**src/rtl/fma_pkg.sv**
```systemverilog
// Shared definitions for the fixed-point multiply-add lane bank: lane field
// layout, pipeline state encoding and the saturating resize helper.
package fma_pkg;

    localparam int unsigned DEF_WIDTH   = 16;
    localparam int unsigned A_LSB       = 0;
    localparam int unsigned B_LSB       = DEF_WIDTH;
    localparam int unsigned C_LSB       = 2 * DEF_WIDTH;
    localparam int unsigned LANE_STRIDE = 3 * DEF_WIDTH;

    localparam int unsigned SAT_MAX_W = 64;

    typedef enum logic [1:0] {
        ST_IDLE  = 2'd0,
        ST_FILL  = 2'd1,
        ST_RUN   = 2'd2,
        ST_DRAIN = 2'd3
    } state_e;

    typedef struct packed {
        logic signed [SAT_MAX_W-1:0] value;
        logic                        clipped;
    } sat_t;

    // Treats the low in_w bits of v as signed and clamps them to out_w bits.
    function automatic sat_t sat_resize(input logic signed [SAT_MAX_W-1:0] v,
                                        input int unsigned in_w,
                                        input int unsigned out_w);
        logic signed [SAT_MAX_W-1:0] v_ext;
        logic signed [SAT_MAX_W-1:0] hi;
        logic signed [SAT_MAX_W-1:0] lo;
        sat_t                        r;
        v_ext = (v <<< (SAT_MAX_W - in_w)) >>> (SAT_MAX_W - in_w);
        hi    = (64'sd1 <<< (out_w - 1)) - 64'sd1;
        lo    = ~hi;
        if (v_ext > hi) begin
            r.value   = hi;
            r.clipped = 1'b1;
        end else if (v_ext < lo) begin
            r.value   = lo;
            r.clipped = 1'b1;
        end else begin
            r.value   = v_ext;
            r.clipped = 1'b0;
        end
        return r;
    endfunction

endpackage

```
**src/rtl/fma_lane_bank_if.sv**
```systemverilog
// Beat input and packed result bus between the memory buffer, the lane bank
// and write-back.
interface fma_lane_bank_if #(
    parameter int unsigned WIDTH     = 16,
    parameter int unsigned FMA_COUNT = 4
);
    logic [FMA_COUNT*3*WIDTH-1:0] abc_in;
    logic [FMA_COUNT-1:0]         c_valid_in;
    logic                         abc_valid_in;
    logic [FMA_COUNT*WIDTH-1:0]   result_out;
    logic                         result_valid_out;
    logic [FMA_COUNT-1:0]         overflow_out;
    logic                         busy_out;

    modport master (
        output abc_in, c_valid_in, abc_valid_in,
        input  result_out, result_valid_out, overflow_out, busy_out
    );

    modport slave (
        input  abc_in, c_valid_in, abc_valid_in,
        output result_out, result_valid_out, overflow_out, busy_out
    );
endinterface

```
**src/rtl/fma_lane.sv**
```systemverilog
// One multiply-add lane: stage-1 product/addend capture, stage-2 scale,
// saturate, accumulate and registered result.
module fma_lane
    import fma_pkg::*;
#(
    parameter int unsigned WIDTH     = 16,
    parameter int unsigned FRAC_BITS = 8
) (
    input  logic             clk_in,
    input  logic             rst_in,
    input  logic             i_load,
    input  logic             i_fire,
    input  logic [WIDTH-1:0] i_a,
    input  logic [WIDTH-1:0] i_b,
    input  logic [WIDTH-1:0] i_c,
    input  logic             i_c_valid,
    output logic [WIDTH-1:0] o_result,
    output logic             o_overflow
);

    logic signed [2*WIDTH-1:0] r_p;
    logic        [WIDTH-1:0]   r_c;
    logic                      r_cv;
    logic        [WIDTH-1:0]   r_acc;
    logic        [WIDTH-1:0]   r_result;
    logic                      r_overflow;

    logic signed [2*WIDTH-1:0] w_ps;
    logic        [WIDTH-1:0]   w_ps_sat;
    logic                      w_ps_clip;
    logic        [WIDTH-1:0]   w_addend;
    logic signed [WIDTH:0]     w_sum;
    logic        [WIDTH-1:0]   w_sum_sat;
    logic                      w_sum_clip;
    sat_t                      w_ps_res;
    sat_t                      w_sum_res;

    // Stage-1 capture of the full-precision product and addend selection.
    always_ff @(posedge clk_in) begin
        if (rst_in) begin
            r_p  <= '0;
            r_c  <= '0;
            r_cv <= 1'b0;
        end else if (i_load) begin
            r_p  <= $signed(i_a) * $signed(i_b);
            r_c  <= i_c;
            r_cv <= i_c_valid;
        end else begin
            r_p  <= r_p;
            r_c  <= r_c;
            r_cv <= r_cv;
        end
    end

    // Floor-scale the product, clamp it, then add and clamp the sum.
    always_comb begin
        w_ps      = r_p >>> FRAC_BITS;
        w_ps_res  = sat_resize({{(SAT_MAX_W-2*WIDTH){w_ps[2*WIDTH-1]}}, w_ps},
                               2 * WIDTH, WIDTH);
        w_ps_sat  = WIDTH'(w_ps_res.value);
        w_ps_clip = w_ps_res.clipped;
        w_addend  = r_cv ? r_c : r_acc;
        w_sum     = $signed({w_ps_sat[WIDTH-1], w_ps_sat})
                  + $signed({w_addend[WIDTH-1], w_addend});
        w_sum_res = sat_resize({{(SAT_MAX_W-WIDTH-1){w_sum[WIDTH]}}, w_sum},
                               WIDTH + 1, WIDTH);
        w_sum_sat  = WIDTH'(w_sum_res.value);
        w_sum_clip = w_sum_res.clipped;
    end

    // Stage-2 retire: accumulator, result and overflow move together.
    always_ff @(posedge clk_in) begin
        if (rst_in) begin
            r_acc      <= '0;
            r_result   <= '0;
            r_overflow <= 1'b0;
        end else if (i_fire) begin
            r_acc      <= w_sum_sat;
            r_result   <= w_sum_sat;
            r_overflow <= w_ps_clip | w_sum_clip;
        end else begin
            r_acc      <= r_acc;
            r_result   <= r_result;
            r_overflow <= r_overflow;
        end
    end

    assign o_result   = r_result;
    assign o_overflow = r_overflow;

endmodule

```
**src/rtl/fma_lane_bank.sv**
```systemverilog
// Bank of fixed-point multiply-add lanes behind a two-stage pipeline with
// one shared beat strobe and one shared result strobe.
module fma_lane_bank
    import fma_pkg::*;
#(
    parameter int unsigned WIDTH     = DEF_WIDTH,
    parameter int unsigned FMA_COUNT = 4,
    parameter int unsigned FRAC_BITS = 8
) (
    input  logic            clk_in,
    input  logic            rst_in,
    fma_lane_bank_if.slave  bus
);

    // Field layout scales with WIDTH from the default-width package layout.
    localparam int unsigned L_A      = A_LSB / DEF_WIDTH * WIDTH;
    localparam int unsigned L_B      = B_LSB / DEF_WIDTH * WIDTH;
    localparam int unsigned L_C      = C_LSB / DEF_WIDTH * WIDTH;
    localparam int unsigned L_STRIDE = LANE_STRIDE / DEF_WIDTH * WIDTH;

    state_e r_state;
    state_e w_state_next;
    logic   w_s1_valid;
    logic   w_s2_valid;

    // Pipeline occupancy register.
    always_ff @(posedge clk_in) begin
        if (rst_in) begin
            r_state <= ST_IDLE;
        end else begin
            r_state <= w_state_next;
        end
    end

    // Decode stage valids and advance: stage 1 takes the beat, stage 2 takes stage 1.
    always_comb begin
        w_s1_valid   = 1'b0;
        w_s2_valid   = 1'b0;
        w_state_next = ST_IDLE;
        case (r_state)
            ST_FILL:  w_s1_valid = 1'b1;
            ST_RUN: begin
                w_s1_valid = 1'b1;
                w_s2_valid = 1'b1;
            end
            ST_DRAIN: w_s2_valid = 1'b1;
            default: begin
                w_s1_valid = 1'b0;
                w_s2_valid = 1'b0;
            end
        endcase
        case ({bus.abc_valid_in, w_s1_valid})
            2'b10:   w_state_next = ST_FILL;
            2'b11:   w_state_next = ST_RUN;
            2'b01:   w_state_next = ST_DRAIN;
            default: w_state_next = ST_IDLE;
        endcase
    end

    assign bus.result_valid_out = w_s2_valid;
    assign bus.busy_out         = w_s1_valid | w_s2_valid;

    for (genvar g = 0; g < FMA_COUNT; g++) begin : g_lane
        fma_lane #(
            .WIDTH     (WIDTH),
            .FRAC_BITS (FRAC_BITS)
        ) u_lane (
            .clk_in     (clk_in),
            .rst_in     (rst_in),
            .i_load     (bus.abc_valid_in),
            .i_fire     (w_s1_valid),
            .i_a        (bus.abc_in[L_STRIDE*g + L_A +: WIDTH]),
            .i_b        (bus.abc_in[L_STRIDE*g + L_B +: WIDTH]),
            .i_c        (bus.abc_in[L_STRIDE*g + L_C +: WIDTH]),
            .i_c_valid  (bus.c_valid_in[g]),
            .o_result   (bus.result_out[WIDTH*g +: WIDTH]),
            .o_overflow (bus.overflow_out[g])
        );
    end

endmodule

```
**src/flat_wrapper.sv**
```systemverilog
// flat-port wrapper written by rule: the top's interface ports become plain ports
module fma_lane_bank_flat import fma_pkg::*;
#(
    parameter int unsigned WIDTH     = DEF_WIDTH,
    parameter int unsigned FMA_COUNT = 4,
    parameter int unsigned FRAC_BITS = 8
)
  (clk_in, rst_in, bus_abc_in, bus_c_valid_in, bus_abc_valid_in, bus_result_out, bus_result_valid_out, bus_overflow_out, bus_busy_out);
  fma_lane_bank_if #(.WIDTH(WIDTH), .FMA_COUNT(FMA_COUNT)) bus_i ();
  input  logic clk_in;
  input  logic rst_in;
  input wire logic [$bits(bus_i.abc_in)-1:0] bus_abc_in;
  input wire logic [$bits(bus_i.c_valid_in)-1:0] bus_c_valid_in;
  input wire logic [$bits(bus_i.abc_valid_in)-1:0] bus_abc_valid_in;
  output wire logic [$bits(bus_i.result_out)-1:0] bus_result_out;
  output wire logic [$bits(bus_i.result_valid_out)-1:0] bus_result_valid_out;
  output wire logic [$bits(bus_i.overflow_out)-1:0] bus_overflow_out;
  output wire logic [$bits(bus_i.busy_out)-1:0] bus_busy_out;
  assign bus_i.abc_in = bus_abc_in;
  assign bus_i.c_valid_in = bus_c_valid_in;
  assign bus_i.abc_valid_in = bus_abc_valid_in;
  assign bus_result_out = bus_i.result_out;
  assign bus_result_valid_out = bus_i.result_valid_out;
  assign bus_overflow_out = bus_i.overflow_out;
  assign bus_busy_out = bus_i.busy_out;
  fma_lane_bank #(.WIDTH(WIDTH), .FMA_COUNT(FMA_COUNT), .FRAC_BITS(FRAC_BITS)) u_core (.clk_in(clk_in), .rst_in(rst_in), .bus(bus_i));
endmodule
```
**config.mk**
```make
export PLATFORM = ihp-sg13g2
export DESIGN_NAME = fma_lane_bank_flat
export DESIGN_NICKNAME = d
export VERILOG_FILES = /design/src/rtl/fma_pkg.sv /design/src/rtl/fma_lane_bank_if.sv /design/src/rtl/fma_lane.sv /design/src/rtl/fma_lane_bank.sv /design/src/flat_wrapper.sv
export SDC_FILE = /design/constraint.sdc
export NUM_CORES = 2
export LEC_CHECK = 0
export ABC_AREA = 1
export BUFFER_PORTS_ARGS = -buffer_cell sg13g2_buf_2
export CAP_MARGIN = 20
export CORE_MARGIN = 20
export CORE_UTILIZATION = 55
export DETAILED_ROUTE_END_ITERATION = 10
export PLACE_DENSITY = 0.69
export SLEW_MARGIN = 20
export SYNTH_ARGS = -nofsm -noshare
export SYNTH_HDL_FRONTEND = slang
export SYNTH_SLANG_ARGS = --single-unit
```
**constraint.sdc**
```tcl
create_clock -name clk_in -period 8 [get_ports clk_in]
set_input_delay 2.4 -clock clk_in [delete_from_list [all_inputs] [get_ports clk_in]]
set_output_delay 2.4 -clock clk_in [all_outputs]
set_load 0.01 [all_outputs]
```
=== Word level (Yosys, flattened, before mapping) ===
Cells that the tools add are included.

* Register bits after elaboration: 266
* Bits of input ports: 199
* Output and inout port bits: 70
* Word-level logic and storage cells: 81

* Add/subtract/negate cells: 4
* Multiply operators: 4
* Magnitude comparators: 16
* Equality and inequality tests: 6
* Multiplexer cells: 23
* Bitwise gates (word level): 5
* Reduce and logical (&&, ||, !) cells: 2

{| class="wikitable"
|+ Operators with widths
! kind !! number
|-
| $mux 17 || 16
|-
| $mul 16x16->32 || 4
|-
| $gt 24x16->1 const B || 4
|-
| $lt 24x16->1 const B || 4
|-
| $add 16x16->17 || 4
|-
| $gt 17x16->1 const B || 4
|-
| $lt 17x16->1 const B || 4
|-
| $mux 16 || 4
|-
| $eq 2x2->1 const B || 4
|-
| $pmux 2 s3 || 1
|-
| $or 1x1->1 || 5
|-
| $eq 2x1->1 const B || 2
|-
| $reduce_or 2->1 || 2
|-
| $mux 1 || 2
|}

=== Depth between registers and ports, before layout ===
* Word-level depth: 8
* Gate-level depth with buffers: 56
* Depth with buffers taken out: 52

=== Cells and area by module ===
Synthesis repeated with hierarchy kept, for this count alone.

* Cell total of the unflattened synthesis: 9,627
* Area, all modules: 103,001.5 sq um

{| class="wikitable"
|+ Modules (own cells, without submodules)
! module !! instances !! cells an instance !! area each (sq um) !! sequential area each (sq um)
|-
| fma_lane || 4 || 2,403 || 25,696.9 || 2,841.4
|-
| fma_lane_bank || 1 || 15 || 214.1 || 98.0
|}

=== Least setup slack after synthesis ===
Ideal clock, no wire load.

* Path kind: input-to-reg
* From: input port bus_abc_in[145]
* To: register u_core.g_lane[3].u_lane.r_p[31]
* Library setup time: 118 ps
* Data arrival time: 5,515 ps
* Data required time: 7,882 ps
* Slack: 2,367 ps
* Stages: 40
* Buffers on the path: 3
* Path through: buf_16 > buf_16 > nor2_2 > xor2_1 > xor2_1 > xnor2_1 > xor2_1 > xnor2_1 > xnor2_1 > xnor2_1 > xor2_1 > xnor2_1 > xor2_1 > xor2_1 > nand2_2 > nand3b_1 > buf_8 > nand2_2 > [... 4 more ...] > nand2_2 > nand2_2 > nand2_2 > nand2_2 > nand2_2 > nand2_2 > nand2_2 > nand3_1 > nand2_2 > nand2_2 > nand2_2 > nand2_2 > nand2_2 > nand2_2 > nand2_2 > nand3b_1 > nor2b_2 > nor2b_2

* Word-level cells in the longest chain between the ends: 1

{| class="wikitable"
|+ Ends and longest elaborated chain
! element !! RTL line !! RTL
|-
| from (decl) || flat_wrapper.sv:12 || <nowiki>input wire logic [$bits(bus_i.abc_in)-1:0] bus_abc_in;</nowiki>
|-
| $mul 16x16->32 || fma_lane.sv:45 || <nowiki>r_p <= $signed(i_a) * $signed(i_b);</nowiki>
|-
| to (signal assigned) || fma_lane.sv:45 ||
|-
| to (signal assigned) || fma_lane.sv:49 || <nowiki>r_p <= r_p;</nowiki>
|-
| to (decl) || fma_lane.sv:21 || <nowiki>logic signed [2*WIDTH-1:0] r_p;</nowiki>
|}

Every way passes these cells.
A chain may end at the register's enable or synchronous reset.

=== Final worst setup path ===
* From: input port bus_abc_in[49]
* To: register u_core.g_lane[1].u_lane.r_p[29]

* Word-level cells in the longest chain between the ends: 1

{| class="wikitable"
|+ Ends and longest elaborated chain
! element !! RTL line
|-
| $mul 16x16->32 || fma_lane.sv:45
|-
| to (signal assigned) || fma_lane.sv:45
|-
| to (signal assigned) || fma_lane.sv:49
|-
| to (decl) || fma_lane.sv:21
|}

Every way passes these cells.

==> results.sh <==
export IMPL_status="finished, final reports clean"
export IMPL_syn_inst=9797
export IMPL_rsz0062_at_grt="no"
export IMPL_cts_tree="done"
export IMPL_arrival_ns=6.27
export IMPL_insertion_delay_ns=0.27
export IMPL_syn_avg_cell_area_um2=10.8
export IMPL_grt_pass1_vias=55700
export IMPL_ios=269
export IMPL_yosys_top_cells_count="1,929 x nand2_1, 1,106 x xnor2_1, 942 x inv_1, 929 x xor2_1, 808 x a21oi_1"
export IMPL_diodes=0
export IMPL_reg2reg_to="u_core.g_lane[1].u_lane.r_acc[10]"
export IMPL_tightest_slew_ns=0.464
export IMPL_drive_gt1_frac=0.0658
export IMPL_fin_skew_ns=0.00914
export IMPL_crit_slowest_cell="buf_1"
export IMPL_critPathMaxFanout=8
export IMPL_nNetsFinal=10400
export IMPL_ant_nets=0
export IMPL_yosysTopAreaCell="xnor2_1"
export IMPL_antenna_found_initial=0
export IMPL_ys_flop_type="dfrbpq_1"
export IMPL_dr_pass1_iters=5
export IMPL_via_count=56700
export IMPL_whs_ns=0.294
export IMPL_tns_ns=0
export IMPL_ctsHoldBuffers=0
export IMPL_fin_crit_sh=0.766
export IMPL_cts_sinks=234
export IMPL_start_util=0.556
export IMPL_vias_per_cell=5.58
export IMPL_seq_area_frac_synth=0.108
export IMPL_timing_fmax_mhz=163
export IMPL_fp_dieW_um=479
export IMPL_critPathMaxStageDelay_ns=0.22
export IMPL_post_cts_resized=0
export IMPL_cp_depth=43
export IMPL_finalCriticalPeriod_ns=6.12
export IMPL_ff2ff_path_depth=30
export IMPL_rows=115
export IMPL_cts_setup_buffers=0
export IMPL_crit_family="simple AND/OR/NAND/NOR gates"
export IMPL_clk_pin_slew_worst_paths_ns=0.02
export IMPL_taps=0
export IMPL_crit_top_cell="nand2_2"
export IMPL_htree_levels=3
export IMPL_synthTopCellsByArea="xnor2_1 15%, nand2_1 13%, xor2_1 13%, dfrbpq_1 11%, a21oi_1 6.9%"
export IMPL_rrSetupSlack_ns=4.02
export IMPL_synth_seq_cells=234
export IMPL_slew_viol_final=0
export IMPL_setup_violations=0
export IMPL_critPathLaunchType="input port"
export IMPL_syn_area_um2=106000
export IMPL_die_area_um2=229000
export IMPL_critPathKind="input port to flip-flop"
export IMPL_whs_path_depth=2
export IMPL_drv_fanout=0
export IMPL_max_clock_path_buffers=3
export IMPL_cp_num_buf_inv=3
export IMPL_numCtsBuffers=39
export IMPL_hpwl_mm=183
export IMPL_min_delay_path_class="flip-flop to flip-flop"
export IMPL_rr_startpoint="u_core.g_lane[1].u_lane.r_p[23]"
export IMPL_drtIter0Drc=2573
export IMPL_yosys_cell_types_count=40
export IMPL_portBuffers=268
export IMPL_grt_pass1_wl_mm=333
export IMPL_grt_max_degree=9
export IMPL_yosys_area_top_type_share=0.152
export IMPL_core_area_um2=191000
export IMPL_area_delta_synth_final_pct=0.887
export IMPL_required_ns=8.15
export IMPL_synth_warnings=1
export IMPL_maxCapViolCount=0
export IMPL_wl_per_cell_um=20.6
export IMPL_final_hold_violation_count=0
export IMPL_hold_start="u_core.g_lane[3].u_lane.r_c[13]"
export IMPL_dieHeight_um=479
export IMPL_yosysMostFrequentCell="nand2_1"
export IMPL_slew_headroom=0.815
export IMPL_grt_ovfl_total=0
export IMPL_grtUsageTotal=0.115
export IMPL_root_buffer="buf_16"
export IMPL_min_to="u_core.g_lane[3].u_lane.r_c[13]"
export IMPL_cp_end_kind="flip-flop"
export IMPL_drc=0
export IMPL_totalWireLength_mm=209
export IMPL_routabilityCongestion=0.512
## worst max-delay path by stage
stage | start | to
floorplan | bus_abc_in[145] | u_core.g_lane[3].u_lane.r_p[31]
global placement | bus_abc_in[49] | u_core.g_lane[1].u_lane.r_p[29]
detailed placement | bus_abc_in[49] | u_core.g_lane[1].u_lane.r_p[29]
CTS | bus_abc_in[49] | u_core.g_lane[1].u_lane.r_p[29]
global route | bus_abc_in[1] | u_core.g_lane[0].u_lane.r_p[28]
finish | bus_abc_in[49] | u_core.g_lane[1].u_lane.r_p[29]
## layout by cell type (no fill, tap or decap), types with 338 or more instances in the layout
master    count
a21oi_1     808
buf_1       397
inv_1       942
nand2_1    1929
nand2b_1    338
nand3_1     345
nor2_1      709
o21ai_1     539
xnor2_1    1106
xor2_1      929
## flip-flops by register name, indices dropped and copies added (netlist names)
register / flops
u_core.g_lane.u_lane.r_p: 96
u_core.g_lane.u_lane.r_c: 64
u_core.g_lane.u_lane.r_acc: 32
u_core.g_lane.u_lane.o_result: 32
u_core.g_lane.u_lane.o_overflow: 4
u_core.g_lane.u_lane.r_cv: 4
u_core.r_state: 2
## per-stage QoR
stage                     instance area (µm²)   util  worst slack [ns]  instances
after floorplan                        108000      -              2.37      10000
after global placement                 105000  0.551              1.69      10100
after detailed placement               105000  0.551              1.59      10100
after CTS                              107000  0.561              1.92      10200
after global routing                   107000  0.561              1.44      10200
final                                  107000  0.561              1.88      10200
## logic make-up (layout without fill, tap and decap cells)
| logic type | count (synthesis) | count (layout) | synth area share |
|---|---|---|---|
| AO/OA/AOI/OAI | 1702 | 1702 | 0.157 |
| XOR/XNOR | 2035 | 2035 | 0.279 |
| buffers and inverters | 1541 | 1677 | 0.126 |
| flip-flops | 234 | 234 | 0.108 |
| multiplexers | 1 | 1 | 0.000171 |
| other | 1 | 234 | 0.0000686 |
| AND/OR/NAND/NOR | 4283 | 4283 | 0.329 |
## area by class of cell
class	count	area, µm²
fillers	11600	83700
multi-input cells	8021	81100
flip-flops and latches	234	11500
inverters	970	5350
repair buffers	665	5310
clock buffers	42	1910
tie cells	234	1700
## worst register-to-register path: cells and delay by family, from the launching register on
kind,cells,stage delay [ns]
AO/OA/AOI/OAI,13,1.70
AND/OR/NAND/NOR,11,1.08
buffers and inverters,5,0.75
flip-flops,1,0.20
XOR/XNOR,1,0.12
## per-layer routing
layer | track usage | routed length (µm)
Metal5 | 0 | 59
Metal4 | 0.00400 | 8820
Metal3 | 0.186 | 90700
Metal2 | 0.279 | 110000
Power is left out: the tool's default activity adds up to more than one toggle a clock period on the data nets, which glitch-free logic cannot reach.
